### config.mk
export PLATFORM = asap7
export DESIGN_NAME = timer_ctrl_master
export DESIGN_NICKNAME = d
export VERILOG_FILES = /design/src/rtl/timer_ctrl_master.sv
export SDC_FILE = /design/constraint.sdc
export NUM_CORES = 1
export LEC_CHECK = 0
export ABC_AREA = 1
export BUFFER_PORTS_ARGS = -buffer_cell BUFx2_ASAP7_75t_R
export CAP_MARGIN = 20
export CORE_UTILIZATION = 50
export CORNER = WC
export DETAILED_ROUTE_END_ITERATION = 10
export PLACE_DENSITY_LB_ADDON = 0.25
export SLEW_MARGIN = 15
export SYNTH_ARGS = -nofsm -noshare
export SYNTH_HDL_FRONTEND = slang
export SYNTH_SLANG_ARGS = --single-unit
export TNS_END_PERCENT = 20
### constraint.sdc
# times in ps, capacitances in fF
create_clock -name clk -period 563 [get_ports clk]
set_input_delay 112.6 -clock clk [delete_from_list [all_inputs] [get_ports clk]]
set_output_delay 112.6 -clock clk [all_outputs]
set_load 2 [all_outputs]
### src/rtl/timer_ctrl_master.sv
// Bus-initiator sequencer for the 2-bit-address memory-mapped timer: programs TH/TL/TCon,
// services each interrupt by reading and re-arming TCon, and stops the timer on request.
module timer_ctrl_master (
    input  logic        clk,
    input  logic        reset,
    input  logic        start,
    input  logic        stop,
    input  logic [31:0] period,
    input  logic        irq_mode,
    output logic [1:0]  Address,
    output logic [31:0] Write_data,
    output logic        MemWrite,
    output logic        MemRead,
    input  logic [31:0] Read_data,
    input  logic        IRQ,
    output logic        busy,
    output logic        tick,
    output logic [15:0] tick_count,
    output logic [2:0]  status
);

    typedef enum logic [2:0] {
        S_IDLE    = 3'd0,
        S_WR_TH   = 3'd1,
        S_WR_TL   = 3'd2,
        S_WR_CON  = 3'd3,
        S_RUN     = 3'd4,
        S_RD_CON  = 3'd5,
        S_CLR_CON = 3'd6,
        S_WR_STOP = 3'd7
    } state_t;

    state_t      r_state;
    state_t      w_next_state;
    logic [31:0] r_period;
    logic        r_irq_mode;
    logic        r_stop_pend;
    logic [15:0] r_tick_count;
    logic [2:0]  r_status;
    logic        w_accept;
    logic        w_stop_window;

    assign w_accept      = (r_state == S_IDLE) && start;
    // Stop is remembered only while a fixed bus sequence is in flight; RUN reacts to it directly.
    assign w_stop_window = (r_state == S_WR_TH)  || (r_state == S_WR_TL) ||
                           (r_state == S_WR_CON) || (r_state == S_RD_CON) ||
                           (r_state == S_CLR_CON);

    // State register
    always_ff @(posedge clk or posedge reset) begin
        if (reset) begin
            r_state <= S_IDLE;
        end else begin
            r_state <= w_next_state;
        end
    end

    // Captured command, stop-pending flag, tick counter and interrupt status
    always_ff @(posedge clk or posedge reset) begin
        if (reset) begin
            r_period     <= 32'd0;
            r_irq_mode   <= 1'b0;
            r_stop_pend  <= 1'b0;
            r_tick_count <= 16'd0;
            r_status     <= 3'd0;
        end else begin
            if (w_accept) begin
                r_period     <= period;
                r_irq_mode   <= irq_mode;
                r_tick_count <= 16'd0;
            end else if (r_state == S_CLR_CON) begin
                r_tick_count <= r_tick_count + 16'd1;
            end else begin
                r_tick_count <= r_tick_count;
            end
            if (r_state == S_WR_STOP) begin
                r_stop_pend <= 1'b0;
            end else if (stop && w_stop_window) begin
                r_stop_pend <= 1'b1;
            end else begin
                r_stop_pend <= r_stop_pend;
            end
            if (r_state == S_RD_CON) begin
                r_status <= Read_data[2:0];
            end else begin
                r_status <= r_status;
            end
        end
    end

    // Next-state logic and bus decode from the state register
    always_comb begin
        w_next_state = r_state;
        Address      = 2'b00;
        Write_data   = 32'd0;
        MemWrite     = 1'b0;
        MemRead      = 1'b0;
        tick         = 1'b0;
        case (r_state)
            S_IDLE: begin
                if (start) begin
                    w_next_state = S_WR_TH;
                end else begin
                    w_next_state = S_IDLE;
                end
            end
            S_WR_TH: begin
                Address      = 2'b00;
                Write_data   = r_period;
                MemWrite     = 1'b1;
                w_next_state = S_WR_TL;
            end
            S_WR_TL: begin
                Address      = 2'b01;
                Write_data   = r_period;
                MemWrite     = 1'b1;
                w_next_state = S_WR_CON;
            end
            S_WR_CON: begin
                Address      = 2'b10;
                Write_data   = {29'd0, 1'b0, r_irq_mode, 1'b1};
                MemWrite     = 1'b1;
                w_next_state = S_RUN;
            end
            S_RUN: begin
                if (r_stop_pend || stop) begin
                    w_next_state = S_WR_STOP;
                end else if (IRQ) begin
                    w_next_state = S_RD_CON;
                end else begin
                    w_next_state = S_RUN;
                end
            end
            S_RD_CON: begin
                Address      = 2'b10;
                MemRead      = 1'b1;
                w_next_state = S_CLR_CON;
            end
            S_CLR_CON: begin
                // Rewriting enable/mode with bit 2 low acknowledges the interrupt.
                Address      = 2'b10;
                Write_data   = {29'd0, 1'b0, r_irq_mode, 1'b1};
                MemWrite     = 1'b1;
                tick         = 1'b1;
                w_next_state = S_RUN;
            end
            S_WR_STOP: begin
                Address      = 2'b10;
                Write_data   = 32'd0;
                MemWrite     = 1'b1;
                w_next_state = S_IDLE;
            end
            default: begin
                w_next_state = S_IDLE;
            end
        endcase
    end

    assign busy       = (r_state != S_IDLE);
    assign tick_count = r_tick_count;
    assign status     = r_status;

endmodule

==> reports/results.txt, run 1 <==
Residual antenna-violating net count after detailed routing - 0
Part of the total power dissipated in combinational logic - 54.5%
Cell area reported after detailed placement - 56.38 um^2
Mean routed wirelength per cell - 1.537 um
Number of buffers on the longest clock path - 2
Reg clk slew, reported paths - 76 ps
Vertical die dimension - 11.60 um
Number of buffer cells added on primary ports - 97
Routability congestion estimate from global placement - 0.5074
Routed length on M4 - 98 um
Initial cell density of the core - 51.06%
H-Tree Depth - 2
Top flip-flop cell by instance count after synthesis - DFFASRHQNx1_ASAP7_75t_R
Final global-route overflow total - 0
Count of mapped cells out of synthesis - 344
Number of fillers in the final layout - 506
Maximum number of pins on one net before global-route repair - 57
Netlist area before placement - 46.12 um^2
Total number of placement rows - 35
Max Fanout on Critical Path - 7
Area of the core region - 90.32 um^2
Area added between synthesis and finish - 26.71%
Status - completed
Vias in the first global route - 3226
Least setup slack across all paths after layout - 22.21 ps
Insertion delay of the later-clocked pin in the worst-skew pair - 88 ps
Total Wirelength - 879 um
Crit path capture type - output pin
Maximum achievable frequency - 1849 MHz
Final number of hold-violating endpoints - 0
DP HPWL - 645.7 um
Max capacitance violation total - 0
Fraction of registers with async set or reset after synthesis - 100.0%
CTS Root Cell - BUFx2_ASAP7_75t_R
Total M3 wirelength after detailed routing - 412 um
X dimension of the die - 11.60 um
Stage delay of the slowest cell on the critical path - 125 ps
Placed Cells incl. Taps - 556
Power density normalized to cell area - 7864 nW/um^2
Vias - 3305
Unrepaired setup endpoints after global routing - true
Count of buffer and inverter cells on the critical path - 4
Drt first pass iters - 3
#FFs+latches synth - 56
Flop pwr share - 36.4%
CP Data Required Time - 450 ps
Clock Sink Count - 56
Sequential-to-total area share from yosys stat - 46.03%
Critical Setup Path Class - register to output pin
Startpoint of the lowest-slack register-to-register path - r_state[1]
Static leakage - 616.8 nW
Critical-path top delay cell - DFFASRHQNx1_ASAP7_75t_R
Worst Tran Pin Value - 164.3 ps
Largest voltage drop on the vdd net - 2704 uV
Number of clock buffers inserted by TritonCTS - 5
Final Max Tran Viols - 0
Arrival @ worst endpoint - 428 ps
Switching power summed over all nets - 0.1827 mW
Synthesized area divided by synthesized cell count - 0.1341 um^2
Synth warn - 1
Sw Share - 39.75%
Vias per inst - 5.778
Number of top-level pins - 127
Total global-route track usage - 8.004%
First-pass GRT wire length - 1432 um
Crit-path most repeated cell - BUFx3_ASAP7_75t_R
Non-filler instance count after layout - 572
Final setup violation count - 0
Setup slack after placement - 52.67 ps
Sequence of cells on the critical path - BUFx3 > NAND2x2 > INVx3 > NOR2x2 > BUFx3 > AND2x2 > BUFx2
Min Tclk post-route - 540.8 ps
Fraction of the cycle the final worst path needs - 96.06%
Clock tree from TritonCTS - built
Number of nets at the end of the flow - 572
Type of element launching the critical path - register
HP Class - input pin to async pin
Clock skew after layout - 8.585 ps
Routed length on M2 - 319 um
Number of remaining DRC errors - 0
Relative slew margins - 48.66%
Internal Dissipation - 0.2762 mW
Final standard cell area without fillers - 58.44 um^2
Area of the die - 134.6 um^2
Cell family with most CP delay - buffers and inverters
Unique cell type count in the Yosys netlist - 30
Drt first-iter violations - 76
Clock network power share - 9.2%
Launching instance or port of the critical path - r_state[1]
Share of post-route cells with drive strength above 1 - 36.06%
Inserted Diodes - 0
==> routing by layer <==
| metal | GRT usage, % | part of all wire (%) | vias up |
|---|---|---|---|
| M1 | - | - | 1305 |
| M2 | 17.35 | 36 | 1774 |
| M3 | 16.04 | 47 | 178 |
| M4 | 3.074 | 11 | 48 |
| M5 | 2.908 | 5.6 | 0 |
| M6 | 0 | 0 | 0 |
| M7 | 0 | 0 | - |
==> synthesized netlist by cell type, types with 4 or more instances <==
| library cell | count | area [um^2] |
|---|---|---|
| AND2x2_ASAP7_75t_R | 38 | 3.324 |
| INVx2_ASAP7_75t_R | 4 | 0.2333 |
| AO21x1_ASAP7_75t_R | 48 | 4.199 |
| OA21x2_ASAP7_75t_R | 4 | 0.4082 |
| NOR3x1_ASAP7_75t_R | 4 | 0.6415 |
| OAI21x1_ASAP7_75t_R | 11 | 1.283 |
| BUFx2_ASAP7_75t_R | 5 | 0.3645 |
| DFFASRHQNx1_ASAP7_75t_R | 56 | 21.23 |
| INVx1_ASAP7_75t_R | 56 | 2.449 |
| AOI21x1_ASAP7_75t_R | 5 | 0.5832 |
| BUFx3_ASAP7_75t_R | 4 | 0.3499 |
| NAND2x1_ASAP7_75t_R | 15 | 1.312 |
| NOR2x1_ASAP7_75t_R | 56 | 4.899 |
| AND3x1_ASAP7_75t_R | 10 | 0.8748 |
==> registers in the layout, summed over array words and instances, names as in the netlist <==
signal,count
r_stop_pend,1
status,3
r_irq_mode,1
tick_count,16
r_state,3
r_period,32
==> stage by stage <==
stage	hold slack (ps)	setup TNS (ps)	util [%]	power (mW)
final	23.95	0	64.70	0.4595
after global routing	16.59	-5.908	64.70	0.4803
after CTS	33.98	0	63.63	0.4539
after detailed placement	98.99	0	62.42	0.4059
after global placement	97.30	0	62.42	0.4027
after floorplan	93.47	0	-	0.3584
==> final timing paths <==
check	to	depth (start not counted)	slack, ps
worst max-delay path	Write_data[28]	7	22
max in group asynchronous	status[2]	4	404
worst min-delay path	r_period[5]	2	24
min in group clk	r_period[8]	2	38
worst min register to register	tick_count[1]	1	96
worst max register to register	r_period[20]	7	86
==> layout make-up <==
type,count,area (um^2),share of cell area [%]
sequential,56,21.23,36.33
multi-input combinational,208,20.11,34.41
timing repair buffer,111,8.894,15.22
inverter,64,3.062,5.240
tie,56,2.449,4.192
tap,70,2.041,3.493
clock buffer,6,0.5686,0.9731
clock inverter,1,0.08748,0.1497
==> cell usage in the layout (no fill, tap or decap), types with 5 or more instances in the layout <==
cell,count
TIEHIx1_ASAP7_75t_R,56
INVx1_ASAP7_75t_R,54
DFFASRHQNx1_ASAP7_75t_R,56
BUFx2_ASAP7_75t_R,101
INVx2_ASAP7_75t_R,5
OAI21x1_ASAP7_75t_R,11
NOR2x1_ASAP7_75t_R,55
AOI21x1_ASAP7_75t_R,5
AND2x2_ASAP7_75t_R,38
NAND2x1_ASAP7_75t_R,15
AND3x1_ASAP7_75t_R,10
AO21x1_ASAP7_75t_R,47
BUFx3_ASAP7_75t_R,11
==> power by group through the flow <==
| stage | Clock [mW] | Sequential [mW] | Combinational (mW) |
|---|---|---|---|
| 6_report | 0.0421 | 0.167 | 0.250 |
| 5_1_grt | 0.0455 | 0.170 | 0.265 |
| 4_1_cts | 0.0433 | 0.167 | 0.243 |
| 3_5_place_dp | 0 | 0.171 | 0.235 |
| 3_3_place_gp | 0 | 0.170 | 0.232 |
| 2_1_floorplan | 0 | 0.170 | 0.189 |
==> logic make-up (layout without fill, tap and decap cells) <==
kind of cell / Yosys count / after routing / share of synthesized area, %
other: 1 / 56 / 0.09485
buffers and inverters: 79 / 182 / 10.43
AND/OR/NAND/NOR: 138 / 138 / 28.87
AO/OA/AOI/OAI: 70 / 70 / 14.57
flip-flops: 56 / 56 / 46.03
==> timing repair <==
action	4_1_cts	5_1_grt
setup buffers	5	2
pin swaps	1	0
setup endpoints to repair	32	31
gates resized for setup	1	13
hold buffers	0	0
Note: power is estimated with default switching activity, not from simulation.
==> inputs of run 2 (changes only) <==
CORE_MARGIN = 2   (was unset)
REMOVE_ABC_BUFFERS = 1   (was unset)
==> run 2 against run 1 <==
Die area up 37%. Utilization grew 5.1 points. Combinational power rose by 16%. Non-clock buffer count rose by 2. Total power up 9.0%. Final cell count did not move. Sequential cell count is the same. Register-to-register slack better by 28 ps. Critical path type unchanged. Highest routed layer unchanged. Hold slack improved by 0.83 ps.
==> reports/results.txt, run 2 (same netlist as run 1, synthesis figures left out) <==
Status - completed
HP Class - input pin to async pin
Clock tree from TritonCTS - built
Max Fanout on Critical Path - 8
X dimension of the die - 13.60 um
Max capacitance violation total - 0
Most common library cell in the layout ignoring fill and taps - BUFx2_ASAP7_75t_R
Register-to-register path setup slack - 114 ps
Area of the die - 185.0 um^2
Area added between synthesis and finish - 32.06%
Setup TNS Final - 0 ps
Type of element launching the critical path - register
Number of buffer cells added on primary ports - 97
Area of the core region - 87.25 um^2
Register with the highest flop count - r_period
Final setup violation count - 0
Overall Power - 0.5009 mW
Drt first pass iters - 4
Routability congestion estimate from global placement - 0.5410
Maximum number of pins on one net before global-route repair - 57
Relative slew margins - 59.74%
First-pass GRT wire length - 1503 um
Unrepaired setup endpoints after global routing - true
Routed length on M2 - 380 um
Routed length on M4 - 116 um
Count of buffer and inverter cells on the critical path - 3
Total Wirelength - 1026 um
Residual antenna-violating net count after detailed routing - 0
Arrival @ worst endpoint - 448 ps
Inserted Diodes - 0
Vertical die dimension - 13.60 um
Number of nets at the end of the flow - 574
Finished Core Util - 69.80%
Total global-route track usage - 6.252%
Final number of hold-violating endpoints - 0
DP HPWL - 745.6 um
Share of post-route cells with drive strength above 1 - 36.11%
Number of remaining DRC errors - 0
Drt first-iter violations - 51
Critical Setup Path Class - register to output pin
Vias - 3402
H-Tree Depth - 2
Stage delay of the slowest cell on the critical path - 139 ps
Sequence of cells on the critical path - INVx4 > AO21x1 > NOR2x2 > BUFx6f > AND2x4 > BUFx3
Mean routed wirelength per cell - 1.794 um
Total number of placement rows - 34
Placed Cells incl. Taps - 553
Cell family with most CP delay - flip-flops
Static leakage - 727.4 nW
Least setup slack across all paths after layout - 2.444 ps
Reg clk slew, reported paths - 81 ps
Non-filler instance count after layout - 572
Max FFs per register - 32
Final Max Tran Viols - 0
Min Tclk post-route - 560.6 ps
CTS Root Cell - BUFx2_ASAP7_75t_R
Insertion delay of the later-clocked pin in the worst-skew pair - 90 ps
Number of clock buffers inserted by TritonCTS - 5
Power density normalized to cell area - 8225 nW/um^2
Vias in the first global route - 3061
Number of buffers on the longest clock path - 2
Final global-route overflow total - 0
Setup slack after placement - 48.16 ps
Vias per inst - 5.948
Final hold slack - 24.77 ps
Initial cell density of the core - 52.86%
Critical-path top delay cell - DFFASRHQNx1_ASAP7_75t_R
Largest voltage drop on the vdd net - 2831 uV
Cell area reported after detailed placement - 56.18 um^2
Worst Tran Pin Value - 128.8 ps
Clock skew after layout - 9.752 ps
Final standard cell area without fillers - 60.90 um^2
Fraction of the cycle the final worst path needs - 99.57%
Total M3 wirelength after detailed routing - 465 um
CP Data Required Time - 450 ps
Number of top-level pins - 127
Maximum achievable frequency - 1784 MHz
Clock Sink Count - 56
Crit path capture type - output pin
Most frequent cells in the layout - 81 x BUFx2_ASAP7_75t_R, 56 x DFFASRHQNx1_ASAP7_75t_R, 56 x TIEHIx1_ASAP7_75t_R
[run 2: cell count changes in the layout (fill, tap and decap cells not counted), sizes merged]
cell	change
BUF	+2
[run 2: what timing repair did]
| action | in CTS | in global routing |
|---|---|---|
| setup buffers | 7 | 0 |
| endpoints found under the setup margin | 32 | 32 |
| gates cloned | 0 | 3 |
| gates resized for setup | 5 | 78 |
| pin swaps | 1 | 7 |
| hold buffers | 0 | 0 |
[run 2: worst reg2reg max path: stages (launching register included)]
cell	delay [ps]
DFFASRHQNx1_ASAP7_75t_R	139
NAND2x2_ASAP7_75t_R	43
BUFx2_ASAP7_75t_R	51
NOR3x2_ASAP7_75t_R	40
BUFx5_ASAP7_75t_R	79
NOR2x1_ASAP7_75t_R	42
AO21x1_ASAP7_75t_R	31
[run 2: power breakdown]
part	leakage, nW	switching, mW	total, mW	internal (mW)
registers	125	0.0293	0.167	0.138
clock network	10.4	0.0289	0.0429	0.0139
logic	592	0.138	0.291	0.153
[run 2: final timing paths]
path,end,cells past startpoint,from
worst max-delay path,Write_data[19],6,r_state[0]
worst min-delay path,r_period[24],2,reset
worst max register to register,r_period[30],6,r_state[0]
worst min register to register,tick_count[1],1,tick_count[1]
max in group asynchronous,r_period[12],4,reset
min in group clk,r_period[20],2,period[20]
[run 2: area by class of cell]
type,instances,area (um^2)
Inverter,64,3.047
Sequential cell,56,21.23
Clock buffer,6,0.5686
Tap cell,68,1.983
Tie cell,56,2.449
Timing Repair Buffer,113,10.96
Multi-Input combinational cell,208,20.57
Fill cell,462,26.35
Clock inverter,1,0.08748
[run 2: per-layer routing]
metal / share of wire [%] / track usage [%]
M7: 0 / 0
M6: 0 / 0
M5: 6.1 / 2.560
M4: 11 / 2.826
M3: 45 / 11.36
M2: 37 / 14.09
==> inputs of run 3 (changes only) <==
ABC_CLOCK_PERIOD_IN_PS = 563   (was unset)
PLACE_DENSITY = 0.78   (was unset)
PLACE_DENSITY_LB_ADDON = unset   (was 0.25)
==> run 3 against run 2 <==
Utilization fell by 2.2 points. Maximum frequency grew 2.0%. Largest power group unchanged. Clock power fell by 14%. Largest cell class unchanged.
==> reports/results.txt, run 3 (same netlist as run 1, synthesis figures left out) <==
Arrival @ worst endpoint - 437 ps
Number of clock buffers inserted by TritonCTS - 5
Min Tclk post-route - 549.6 ps
Type of element launching the critical path - register
Most common library cell in the layout ignoring fill and taps - BUFx2_ASAP7_75t_R
Largest voltage drop on the vdd net - 2808 uV
Part of the total power dissipated in combinational logic - 57.3%
Routability congestion estimate from global placement - 0.5400
DP HPWL - 766.5 um
Number of buffers on the longest clock path - 2
H-Tree Depth - 2
CP Data Required Time - 450 ps
Logic depth of the worst register-to-register path - 8
Switching power summed over all nets - 0.1915 mW
M3 Resource Use GR - 12.19%
Worst Tran Pin Value - 186.8 ps
Vias per inst - 5.926
M2 Use GR - 14.59%
Total M3 wirelength after detailed routing - 465 um
Routed length on M4 - 120 um
Hold buffers post-CTS - 0
Area added between synthesis and finish - 27.85%
Vertical die dimension - 13.60 um
Inserted Diodes - 0
Static leakage - 627.1 nW
Max Fanout on Critical Path - 8
Sw Share - 40.17%
Critical Setup Path Class - register to output pin
Worst hold stages - 2
X dimension of the die - 13.60 um
Final Max Tran Viols - 0
Drt first-iter violations - 58
Vias - 3431
Setup slack after placement - 52.45 ps
Total Wirelength - 1025 um
M4 usage in global routing - 3.043%
Maximum achievable frequency - 1819 MHz
Internal Dissipation - 0.2846 mW
Flop pwr share - 34.9%
Final hold slack - 35.68 ps
Final number of hold-violating endpoints - 0
Register-to-register path setup slack - 91 ps
Total number of placement rows - 34
HP Class - input pin to register
First-pass GRT wire length - 1543 um
Drt first pass iters - 3
Startpoint of the lowest-slack register-to-register path - r_state[0]
Setup TNS Final - 0 ps
Area of the die - 185.0 um^2
Number of buffer cells added on primary ports - 97
Power density normalized to cell area - 8086 nW/um^2
Most frequent cells in the layout - 104 x BUFx2_ASAP7_75t_R, 56 x DFFASRHQNx1_ASAP7_75t_R, 56 x TIEHIx1_ASAP7_75t_R
Number of remaining DRC errors - 0
Register with the highest flop count - r_period
Number of top-level pins - 127
Routed length on M2 - 391 um
Residual antenna-violating net count after detailed routing - 0
Clock skew after layout - 10.93 ps
Top Usage Layer GRT - M2
Mean routed wirelength per cell - 1.770 um
Initial cell density of the core - 52.86%
Clock tree from TritonCTS - built
CP endpoint - Write_data[17]
Status - completed
Clock network power share - 7.8%
Crit path capture type - output pin
CTS Root Cell - BUFx2_ASAP7_75t_R
Least setup slack across all paths after layout - 13.39 ps
Relative slew margins - 41.63%
Worst flop-to-flop path endpoint - r_period[6]
Vias in the first global route - 3138
Final global-route overflow total - 0
Maximum number of pins on one net before global-route repair - 49
Launching instance or port of the critical path - r_state[0]
Start point of the worst hold path - period[21]
Final setup violation count - 0
Share of post-route cells with drive strength above 1 - 37.18%
Total global-route track usage - 6.451%
Clock Sink Count - 56
Insertion delay of the later-clocked pin in the worst-skew pair - 90 ps
Max capacitance violation total - 0
Max FFs per register - 32
Number of nets at the end of the flow - 581
Reg clk slew, reported paths - 79 ps
Area of the core region - 87.25 um^2
Fraction of the cycle the final worst path needs - 97.62%
## run 3: cell types whose count changed in the layout (fill, tap and decap cells not counted), moves of 2 or more
cell                 delta
BUFx2_ASAP7_75t_R      +23
BUFx6f_ASAP7_75t_R     -23
AND2x2_ASAP7_75t_R      +8
AND2x4_ASAP7_75t_R      -8
BUFx3_ASAP7_75t_R       +8
BUFx12f_ASAP7_75t_R     -2
INVx2_ASAP7_75t_R       +2
INVx4_ASAP7_75t_R       -2
## run 3: power by group through the flow
stage | logic, mW | clock network, mW | registers, mW
global placement | 0.233 | 0 | 0.170
floorplan | 0.176 | 0 | 0.170
detailed placement | 0.235 | 0 | 0.172
finish | 0.273 | 0.0371 | 0.166
CTS | 0.247 | 0.0376 | 0.167
global route | 0.289 | 0.0405 | 0.169
## run 3: layout make-up
class	count	area [um^2]
Clock inverter	2	0.1458
Fill cell	466	28.29
Tap cell	68	1.983
Clock buffer	5	0.3645
Sequential cell	56	21.23
Tie cell	56	2.449
Multi-Input combinational cell	208	20.15
Timing Repair Buffer	120	9.579
Inverter	64	3.062
## run 3: layer usage
layer	vias to the layer above	share of wire (%)
M4	50	12
M5	0	4.6
M6	0	0
M7	-	0
M3	212	45
M1	1323	-
M2	1846	38
## run 3: worst min path at each step
stage,endpoint
floorplan,tick_count[1]
global placement,tick_count[1]
detailed placement,tick_count[1]
CTS,r_period[3]
global route,r_period[21]
finish,r_period[21]
## run 3: critical path: stages (launching register included)
cell and delay [ps]:
DFFASRHQNx1_ASAP7_75t_R 108, BUFx6f_ASAP7_75t_R 39, BUFx6f_ASAP7_75t_R 27, NAND2x2_ASAP7_75t_R 21, INVx3_ASAP7_75t_R 16, NOR2x2_ASAP7_75t_R 34, BUFx6f_ASAP7_75t_R 42, AND2x2_ASAP7_75t_R 30
BUFx2_ASAP7_75t_R 30
## run 3: stage by stage
step | util [%] | instance area, um^2 | total power, mW | std cells
6_report | 67.58 | 58.96 | 0.4767 | 579
5_1_grt | 67.58 | 58.96 | 0.4986 | 579
4_1_cts | 65.74 | 57.36 | 0.4509 | 567
3_5_place_dp | 64.49 | 56.26 | 0.4070 | 554
3_3_place_gp | 64.49 | 56.26 | 0.4028 | 554
2_1_floorplan | - | 46.73 | 0.3460 | 384
## run 3: what timing repair did
item,4_1_cts,5_1_grt
gates cloned,0,3
gates resized for setup,5,24
endpoints found under the setup margin,32,32
setup buffers,6,9
pin swaps,1,2
